## src/rtl/silife_load_pkg.sv

```systemverilog
// Shared types for the tile serial load-chain master.
package silife_load_pkg;

  localparam int LOAD_BYTE_W = 8;

  typedef enum logic [2:0] {
    IDLE,
    FETCH,
    SHIFT_LO,
    SHIFT_HI,
    TAIL
  } load_state_t;

endpackage

```

## src/rtl/silife_load_phase_timer.sv

```systemverilog
// Half-period timer for the load clock: counts CLK_DIV enabled cycles, strobes
// expire on the last one and rearms itself.
module silife_load_phase_timer #(
  parameter int CLK_DIV = 2
) (
  input  logic clk,
  input  logic reset,
  input  logic restart,
  input  logic en,
  output logic expire
);

  localparam int TW = $clog2(CLK_DIV + 1);
  localparam logic [TW-1:0] LAST = TW'(CLK_DIV - 1);

  logic [TW-1:0] cnt;

  assign expire = en && (cnt == LAST);

  always_ff @(posedge clk or negedge reset) begin
    if (!reset) begin
      cnt <= '0;
    end else if (restart || expire) begin
      cnt <= '0;
    end else if (en) begin
      cnt <= cnt + TW'(1);
    end
  end

endmodule

```

## src/rtl/silife_load_master.sv

```systemverilog
// Master end of the tile serial load chain: shifts byte-fed frames out MSB first
// and returns the bits coming back from the last tile as readback bytes.
module silife_load_master
  import silife_load_pkg::*;
#(
  parameter int CLK_DIV    = 2,
  parameter int FRAME_BITS = 64
) (
  input  logic                   clk,
  input  logic                   reset,
  input  logic                   i_start,
  input  logic [LOAD_BYTE_W-1:0] i_data,
  input  logic                   i_valid,
  output logic                   o_ready,
  output logic                   o_load_cs,
  output logic                   o_load_clk,
  output logic                   o_load_data,
  input  logic                   i_chain_data,
  output logic [LOAD_BYTE_W-1:0] o_rd_data,
  output logic                   o_rd_valid,
  output logic                   o_busy,
  output logic                   o_done
);

  localparam int BW = $clog2(FRAME_BITS + 1);
  localparam logic [BW-1:0] FRAME_LAST = BW'(FRAME_BITS);

  load_state_t            state;
  logic [LOAD_BYTE_W-1:0] tx;
  logic [LOAD_BYTE_W-1:0] rx;
  logic [BW-1:0]          bitcnt;
  logic [BW-1:0]          bit_next;
  logic [LOAD_BYTE_W-1:0] rx_next;
  logic                   byte_end;
  logic                   phase_en;
  logic                   phase_restart;
  logic                   phase_expire;

  frame_bits_legal: assert property (@(posedge clk)
    (FRAME_BITS % 8 == 0) && (FRAME_BITS >= 8) && (CLK_DIV >= 1));

  // Both serial outputs come straight off the shift registers.
  assign o_load_data = tx[LOAD_BYTE_W-1];
  assign o_rd_data   = rx;

  always_comb begin
    bit_next      = bitcnt + BW'(1);
    rx_next       = {rx[LOAD_BYTE_W-2:0], i_chain_data};
    byte_end      = (bit_next[2:0] == 3'd0);
    phase_en      = ((state == SHIFT_LO) || (state == SHIFT_HI) || (state == TAIL)) && !o_done;
    phase_restart = (state == IDLE) || (state == FETCH);
  end

  silife_load_phase_timer #(
    .CLK_DIV (CLK_DIV)
  ) u_phase_timer (
    .clk     (clk),
    .reset   (reset),
    .restart (phase_restart),
    .en      (phase_en),
    .expire  (phase_expire)
  );

  always_ff @(posedge clk or negedge reset) begin
    if (!reset) begin
      state      <= IDLE;
      tx         <= '0;
      rx         <= '0;
      bitcnt     <= '0;
      o_ready    <= 1'b0;
      o_load_cs  <= 1'b0;
      o_load_clk <= 1'b0;
      o_rd_valid <= 1'b0;
      o_busy     <= 1'b0;
      o_done     <= 1'b0;
    end else begin
      o_rd_valid <= 1'b0;
      case (state)
        IDLE: begin
          if (i_start) begin
            state     <= FETCH;
            o_load_cs <= 1'b1;
            o_busy    <= 1'b1;
            o_ready   <= 1'b1;
            bitcnt    <= '0;
          end
        end
        FETCH: begin
          if (i_valid) begin
            tx      <= i_data;
            o_ready <= 1'b0;
            state   <= SHIFT_LO;
          end
        end
        SHIFT_LO: begin
          if (phase_expire) begin
            o_load_clk <= 1'b1;
            state      <= SHIFT_HI;
          end
        end
        SHIFT_HI: begin
          // Sample at the end of the high phase; the next data bit is only
          // presented once the clock is low again.
          if (phase_expire) begin
            rx         <= rx_next;
            bitcnt     <= bit_next;
            o_load_clk <= 1'b0;
            o_rd_valid <= byte_end;
            if (bit_next == FRAME_LAST) begin
              state <= TAIL;
            end else if (byte_end) begin
              state   <= FETCH;
              o_ready <= 1'b1;
            end else begin
              tx    <= {tx[LOAD_BYTE_W-2:0], 1'b0};
              state <= SHIFT_LO;
            end
          end
        end
        TAIL: begin
          // The done cycle is still part of TAIL, so a start landing on it is dropped.
          if (o_done) begin
            o_done <= 1'b0;
            o_busy <= 1'b0;
            state  <= IDLE;
          end else if (phase_expire) begin
            o_load_cs <= 1'b0;
            o_done    <= 1'b1;
          end
        end
        default: state <= IDLE;
      endcase
    end
  end

endmodule

```

## config.mk

```make
export PLATFORM = asap7
export DESIGN_NAME = silife_load_master
export DESIGN_NICKNAME = d
export VERILOG_FILES = /design/src/rtl/silife_load_pkg.sv /design/src/rtl/silife_load_phase_timer.sv /design/src/rtl/silife_load_master.sv
export SDC_FILE = /design/constraint.sdc
export NUM_CORES = 1
export LEC_CHECK = 0
export BUFFER_PORTS_ARGS = -buffer_cell BUFx2_ASAP7_75t_R
export CAP_MARGIN = 20
export CELL_PAD_IN_SITES_DETAIL_PLACEMENT = 0
export CELL_PAD_IN_SITES_GLOBAL_PLACEMENT = 1
export CORE_AREA = 1.2 1.2 9.5 9.7
export CORNER = BC
export DETAILED_ROUTE_END_ITERATION = 8
export DIE_AREA = 0 0 10.7 10.9
export PLACE_DENSITY = 0.73
export SLEW_MARGIN = 20
export SYNTH_ARGS = -nofsm -noshare
export SYNTH_HDL_FRONTEND = slang
export SYNTH_SLANG_ARGS = --single-unit
```

## constraint.sdc

```tcl
# times in ps, capacitances in fF
create_clock -name clk -period 270 [get_ports clk]
set_input_delay 40.5 -clock clk [delete_from_list [all_inputs] [get_ports clk]]
set_output_delay 40.5 -clock clk [all_outputs]
set_load 3 [all_outputs]
```

==> results of run 1 <==
## critical path: stages (launching register included)
cell,delay [ps]
DFFASRHQNx1,62
INVx1,28
AND3x1,52
AND2x2,38
AND3x1,21
AO21x1,11
## flip-flops by register name, summed over array words and instances (netlist names)
| name | flops |
|---|---|
| bitcnt | 7 |
| o_busy | 1 |
| o_done | 1 |
| o_load_clk | 1 |
| o_load_cs | 1 |
| o_rd_data | 8 |
| o_rd_valid | 1 |
| o_ready | 1 |
| state | 3 |
| tx | 8 |
| u_phase_timer.cnt | 2 |
## power groups by stage
stage	registers [mW]	logic (mW)	clock network, mW
finish	0.316	0.487	0.137
global route	0.321	0.514	0.146
CTS	0.317	0.492	0.140
detailed placement	0.323	0.490	0
global placement	0.322	0.488	0
floorplan	0.312	0.443	0
## layout make-up
cell class                      count  share of cell area (%)
Multi-Input combinational cell    118                    35.8
Clock buffer                        7                    2.41
Timing Repair Buffer               29                    6.68
Sequential cell                    34                    40.2
Tap cell                           60                    5.45
Inverter                           33                    4.59
Tie cell                           34                    4.63
Clock inverter                      1                   0.273
## worst max-delay path by stage
stage                     cells past startpoint                 start  slack (ps)               endpoint
after global routing                          5  state[0]$_DFFE_PN0P_          34  bitcnt[4]$_DFFE_PN0P_
after global placement                        5  state[0]$_DFFE_PN0P_          50  bitcnt[4]$_DFFE_PN0P_
after floorplan                               7    o_done$_DFFE_PN0P_          73      tx[3]$_DFFE_PN0P_
after detailed placement                      5  state[0]$_DFFE_PN0P_          47  bitcnt[4]$_DFFE_PN0P_
final                                         5  state[0]$_DFFE_PN0P_          41  bitcnt[4]$_DFFE_PN0P_
after CTS                                     5  state[0]$_DFFE_PN0P_          42  bitcnt[4]$_DFFE_PN0P_
## kinds of logic (layout without fill, tap and decap cells)
| logic type | Yosys count | count (layout) | synth area share [%] |
|---|---|---|---|
| compound gates | 61 | 61 | 23.8 |
| simple gates | 56 | 56 | 18.6 |
| buf+inv | 43 | 70 | 8.57 |
| flops | 34 | 34 | 48.3 |
| other cells | 1 | 34 | 0.164 |
| xor+xnor | 1 | 1 | 0.600 |
## synthesized netlist by cell type (4+ instances only)
| master | n |
|---|---|
| DFFASRHQNx1 | 34 |
| INVx1 | 32 |
| AO21x1 | 25 |
| OA21x2 | 16 |
| AND2x2 | 12 |
| AND3x1 | 12 |
| NAND2x1 | 10 |
| OR3x1 | 10 |
| BUFx3 | 6 |
| OAI21x1 | 6 |
| NOR2x1 | 5 |
| AND4x1 | 4 |
| AOI21x1 | 4 |
| BUFx2 | 4 |
## per-stage QoR
stage | hold slack (ps) | utilization, % | area, µm²
5_1_grt | 15.7 | 48.3 | 32.1
4_1_cts | 15.9 | 48.3 | 32.1
2_1_floorplan | 23.6 | - | 28.2
6_report | 11.0 | 48.3 | 32.1
3_5_place_dp | 39.0 | 47.0 | 31.2
3_3_place_gp | 38.7 | 47.0 | 31.2
## metal layers
layer | track usage (%) | share of wire, % | vias to the layer above
M1 | - | - | 735
M4 | 2.08 | 6.6 | 21
M7 | 0 | 0 | -
M6 | 0 | 0 | 0
M5 | 2.21 | 4.6 | 0
M3 | 10.2 | 48 | 65
M2 | 12.8 | 40 | 1041
==> flow_metrics.py, run 1 <==
metrics = {
    "die": {
        "die-area_um2": 117,
        "io_pins": 28,
        "core.rowCount": 30,
        "die_x_um": 10.7,
        "start_util_pct": 40.2,
        "fp.coreArea_um2": 66.5,
        "fp.dieH_um": 10.9,
    },
    "sta": {
        "fin_crit_sh_pct": 84.7,
        "hold_viol_final": 0,
        "setup_viol": 0,
        "maxSlewViolCount": 0,
        "max-slew-margin-rel_pct": 61.0,
        "fmax_ghz": 4.37,
        "rsz0062_at_grt": "false",
        "timing.final.ws_setup_ps": 41.4,
        "worstMarginPinSlew_ps": 125,
        "tns_ps": 0,
        "fin_skew_ps": 3.27,
        "min_period_ps": 229,
    },
    "placement": {
        "post-place-cells": 308,
        "pre_cts_slack_ps": 47.5,
        "routabilityCongestion": 0.528,
        "port_buffers": 27,
        "dp_hpwl_um": 364,
    },
    "global_route": {
        "grt_pass1_vias": 1771,
        "grt-ovfl-total": 0,
        "grt_pass1_wl_um": 836,
        "grt_start_max_net_pins": 35,
        "grtUsageTotal_pct": 5.55,
    },
    "power": {
        "p_int_mw": 0.561,
        "comb_power_share_pct": 51.8,
        "power_frac_seq_pct": 33.6,
        "ir_drop_v": 0.00561,
        "p_switching_mw": 0.380,
        "switching_share_pct": 40.4,
        "leakagePower_nw": 15.2,
        "p_per_area_nw_per_um2": 29300,
        "power_mw": 0.941,
        "p_clk_share_pct": 14.6,
    },
    "finish": {
        "areaGrowthSynthToFinish_pct": 20.1,
        "drive_gt1_share_pct": 27.7,
        "fin_nets": 268,
        "final_cell_mix": "DFFASRHQNx1, TIEHIx1, INVx1, BUFx2, AO21x1",
        "seqCellArea_um2": 12.9,
        "n_antenna_cell": 0,
        "fill_cells": 402,
        "final_cells": 316,
        "multi_input_area_um2": 11.5,
    },
    "min_path": {
        "min-delay-path-class": "input pin to asynchronous set/reset pin",
    },
    "synthesis": {
        "synth-warning-count": 1,
        "synth_cell_types": 24,
        "async_reset_ff_share_pct": 100,
        "synthTopCellsByArea": "DFFASRHQNx1, AO21x1, OA21x2",
        "ys_seq_area_share_pct": 48.3,
        "synth_seq_cells": 34,
        "avgSynthCellArea_um2": 0.136,
        "synth_flop_cell": "DFFASRHQNx1",
        "yosysTopAreaCellShare_pct": 48.3,
        "netlist_instances": 196,
        "syn-cell-area_um2": 26.7,
        "yosysTopAreaCell": "DFFASRHQNx1",
    },
    "clock_tree": {
        "cts_sinks": 34,
        "clock_latency_ps": 38,
        "htreeDepth": 2,
        "path_clk_slew_ps": 25,
        "cts_setup_buffers": 0,
        "postCtsHoldBufs": 0,
        "cts_tree": "done",
        "cts_buffers": 5,
        "cts_resized": 0,
        "root_buffer": "BUFx2",
        "clockBufferDepth": 2,
    },
    "critical_path": {
        "worstRegToRegCells": 5,
        "setup.worst_path.start_class": "flip-flop",
        "cp.arrival_ps": 255,
        "path_class": "flip-flop to flip-flop",
        "rrSetupSlack_ps": 41,
        "end_kind": "flip-flop",
        "critPathMaxFanout": 14,
        "rr_endpoint": "bitcnt[4]$_DFFE_PN0P_",
        "worstReg2RegStart": "state[0]$_DFFE_PN0P_",
        "cp_data_required_time_ps": 296,
    },
    "detailed_routing": {
        "drt_iter0_drc": 35,
        "dr_wl_m4_um": 33,
        "drcViolationCount": 0,
        "detail_route.wl_per_cell_um": 1.58,
        "wl_m2_um": 200,
        "dr_wl_m3_um": 241,
        "num_vias": 1862,
        "detail_route.vias_per_cell": 5.89,
        "routed_wl_um": 498,
        "firstDrtPassIters": 3,
        "final_antenna_net_count": 0,
    },
    "run": {
        "drv_cap": 0,
    },
    "status": {
        "status": "finished, final reports clean",
    },
}
Note: power is estimated with default switching activity, not from simulation.
==> inputs of run 2 (changes only) <==
- clock period: 270 -> 240 ps (I/O delays scaled with it)
==> flow_metrics.py, run 2 (same netlist as run 1, synthesis figures left out) <==
metrics = {
    "status": {
        "status": "finished, final reports clean",
    },
    "detailed_routing": {
        "firstDrtPassIters": 3,
        "wl_m2_um": 197,
        "detail_route.vias_per_cell": 5.87,
        "dr_wl_m3_um": 256,
        "final_antenna_net_count": 0,
        "dr_wl_m4_um": 39,
        "drt_iter0_drc": 57,
        "num_vias": 1873,
        "routed_wl_um": 513,
        "drcViolationCount": 0,
        "detail_route.wl_per_cell_um": 1.61,
    },
    "finish": {
        "postLayoutCoreUtil_pct": 48.6,
        "drive_gt1_share_pct": 28.6,
        "areaGrowthSynthToFinish_pct": 21.1,
        "final_cell_mix": "DFFASRHQNx1, TIEHIx1, BUFx2, INVx1, AO21x1",
        "fin_nets": 271,
        "n_antenna_cell": 0,
        "multi_input_area_um2": 11.5,
        "seqCellArea_um2": 12.9,
        "fill_cells": 371,
    },
    "clock_tree": {
        "cts_buffers": 5,
        "path_clk_slew_ps": 24,
        "root_buffer": "BUFx2",
        "cts_tree": "done",
        "cts_sinks": 34,
        "htreeDepth": 2,
        "clockBufferDepth": 2,
        "cts_setup_buffers": 0,
        "postCtsHoldBufs": 0,
        "cts_resized": 0,
        "clock_latency_ps": 39,
    },
    "sta": {
        "max-slew-margin-rel_pct": 65.6,
        "fmax_ghz": 4.56,
        "hold_viol_final": 0,
        "min_period_ps": 219,
        "tns_ps": 0,
        "rsz0062_at_grt": "false",
        "setup_viol": 0,
        "maxSlewViolCount": 0,
        "worstMarginPinSlew_ps": 110,
        "fin_skew_ps": 4.21,
        "fin_crit_sh_pct": 91.3,
    },
    "critical_path": {
        "rrSetupSlack_ps": 21,
        "critPathMaxFanout": 10,
        "end_kind": "flip-flop",
        "worstRegToRegCells": 5,
        "cp.arrival_ps": 245,
        "worstReg2RegStart": "bitcnt[0]$_DFFE_PN0P_",
        "cp-endpoint": "tx[4]$_DFFE_PN0P_",
        "setup.worst_path.start_class": "flip-flop",
        "critPathLaunch": "bitcnt[0]$_DFFE_PN0P_",
        "rr_endpoint": "tx[4]$_DFFE_PN0P_",
        "path_class": "flip-flop to flip-flop",
        "cp_data_required_time_ps": 266,
    },
    "global_route": {
        "grt-ovfl-total": 0,
        "grtUsageTotal_pct": 5.59,
        "grt_pass1_vias": 1794,
        "grt_start_max_net_pins": 35,
        "grt_pass1_wl_um": 833,
    },
    "placement": {
        "dp_hpwl_um": 377,
        "port_buffers": 27,
        "routabilityCongestion": 0.528,
    },
    "die": {
        "core.rowCount": 30,
        "fp.coreArea_um2": 66.5,
        "die-area_um2": 117,
        "die_x_um": 10.7,
        "fp.dieH_um": 10.9,
        "start_util_pct": 40.2,
        "io_pins": 28,
    },
    "power": {
        "switching_share_pct": 40.0,
        "p_int_mw": 0.644,
        "ir_drop_v": 0.00581,
        "p_per_area_nw_per_um2": 33200,
        "p_switching_mw": 0.429,
        "p_clk_share_pct": 14.2,
        "comb_power_share_pct": 52.6,
        "leakagePower_nw": 15.5,
        "power_frac_seq_pct": 33.2,
    },
    "min_path": {
        "min-delay-path-class": "input pin to flip-flop",
    },
    "run": {
        "drv_cap": 0,
    },
}
==> run 2: changes by cell type in the layout (fill, tap and decap cells not counted), sizes merged <==
cell	previous run	this run
BUF	36	40
INV	34	33
==> run 2: worst min path at each step <==
stage                      start                     to  cells after the start
6_report                 i_start     o_busy$_DFFE_PN0P_                      3
4_1_cts                  i_start     o_busy$_DFFE_PN0P_                      3
3_5_place_dp   tx[1]$_DFFE_PN0P_      tx[1]$_DFFE_PN0P_                      1
3_3_place_gp   tx[1]$_DFFE_PN0P_      tx[1]$_DFFE_PN0P_                      1
5_1_grt                  i_start     o_busy$_DFFE_PN0P_                      3
2_1_floorplan              reset  bitcnt[0]$_DFFE_PN0P_                      0
==> run 2: power groups by stage <==
stage               sequential (mW)  clock, mW  combinational (mW)
floorplan                     0.351          0               0.499
global route                  0.362      0.160               0.593
detailed placement            0.363          0               0.567
CTS                           0.356      0.155               0.568
finish                        0.356      0.153               0.564
global placement              0.362          0               0.565
==> run 2: worst max-delay path: stages (launching register included) <==
cell         delay (ps)
DFFASRHQNx1          59
OR3x1                34
OR2x2                20
AND3x1               29
NAND2x1              38
OA21x2               25
==> run 2: layout make-up <==
type / count / area share, %
Clock buffer: 8 / 2.61
Tap cell: 60 / 5.41
Timing Repair Buffer: 32 / 7.44
Multi-Input combinational cell: 118 / 35.5
Inverter: 33 / 4.55
Tie cell: 34 / 4.60
Sequential cell: 34 / 39.9
==> run 2: layer usage <==
layer | share of wire [%] | GRT usage, % | vias to the layer above
M7 | 0 | 0 | -
M6 | 0 | 0 | 0
M5 | 3.9 | 2.10 | 0
M4 | 7.6 | 2.11 | 23
M3 | 50 | 11.1 | 82
M2 | 38 | 11.9 | 1027
M1 | - | - | 741
==> run 2: through the flow <==
stage                     setup slack [ps]  power (mW)  instances  cell area [µm²]  hold slack (ps)
after floorplan                       43.3       0.849        229             28.2             19.1
after global placement                27.8       0.927        311             31.5             38.7
after detailed placement              25.2       0.929        311             31.5             38.9
after CTS                             22.2        1.08        319             32.3             12.0
after global routing                  12.6        1.12        319             32.3             10.8
final                                 20.8        1.07        319             32.3             12.6
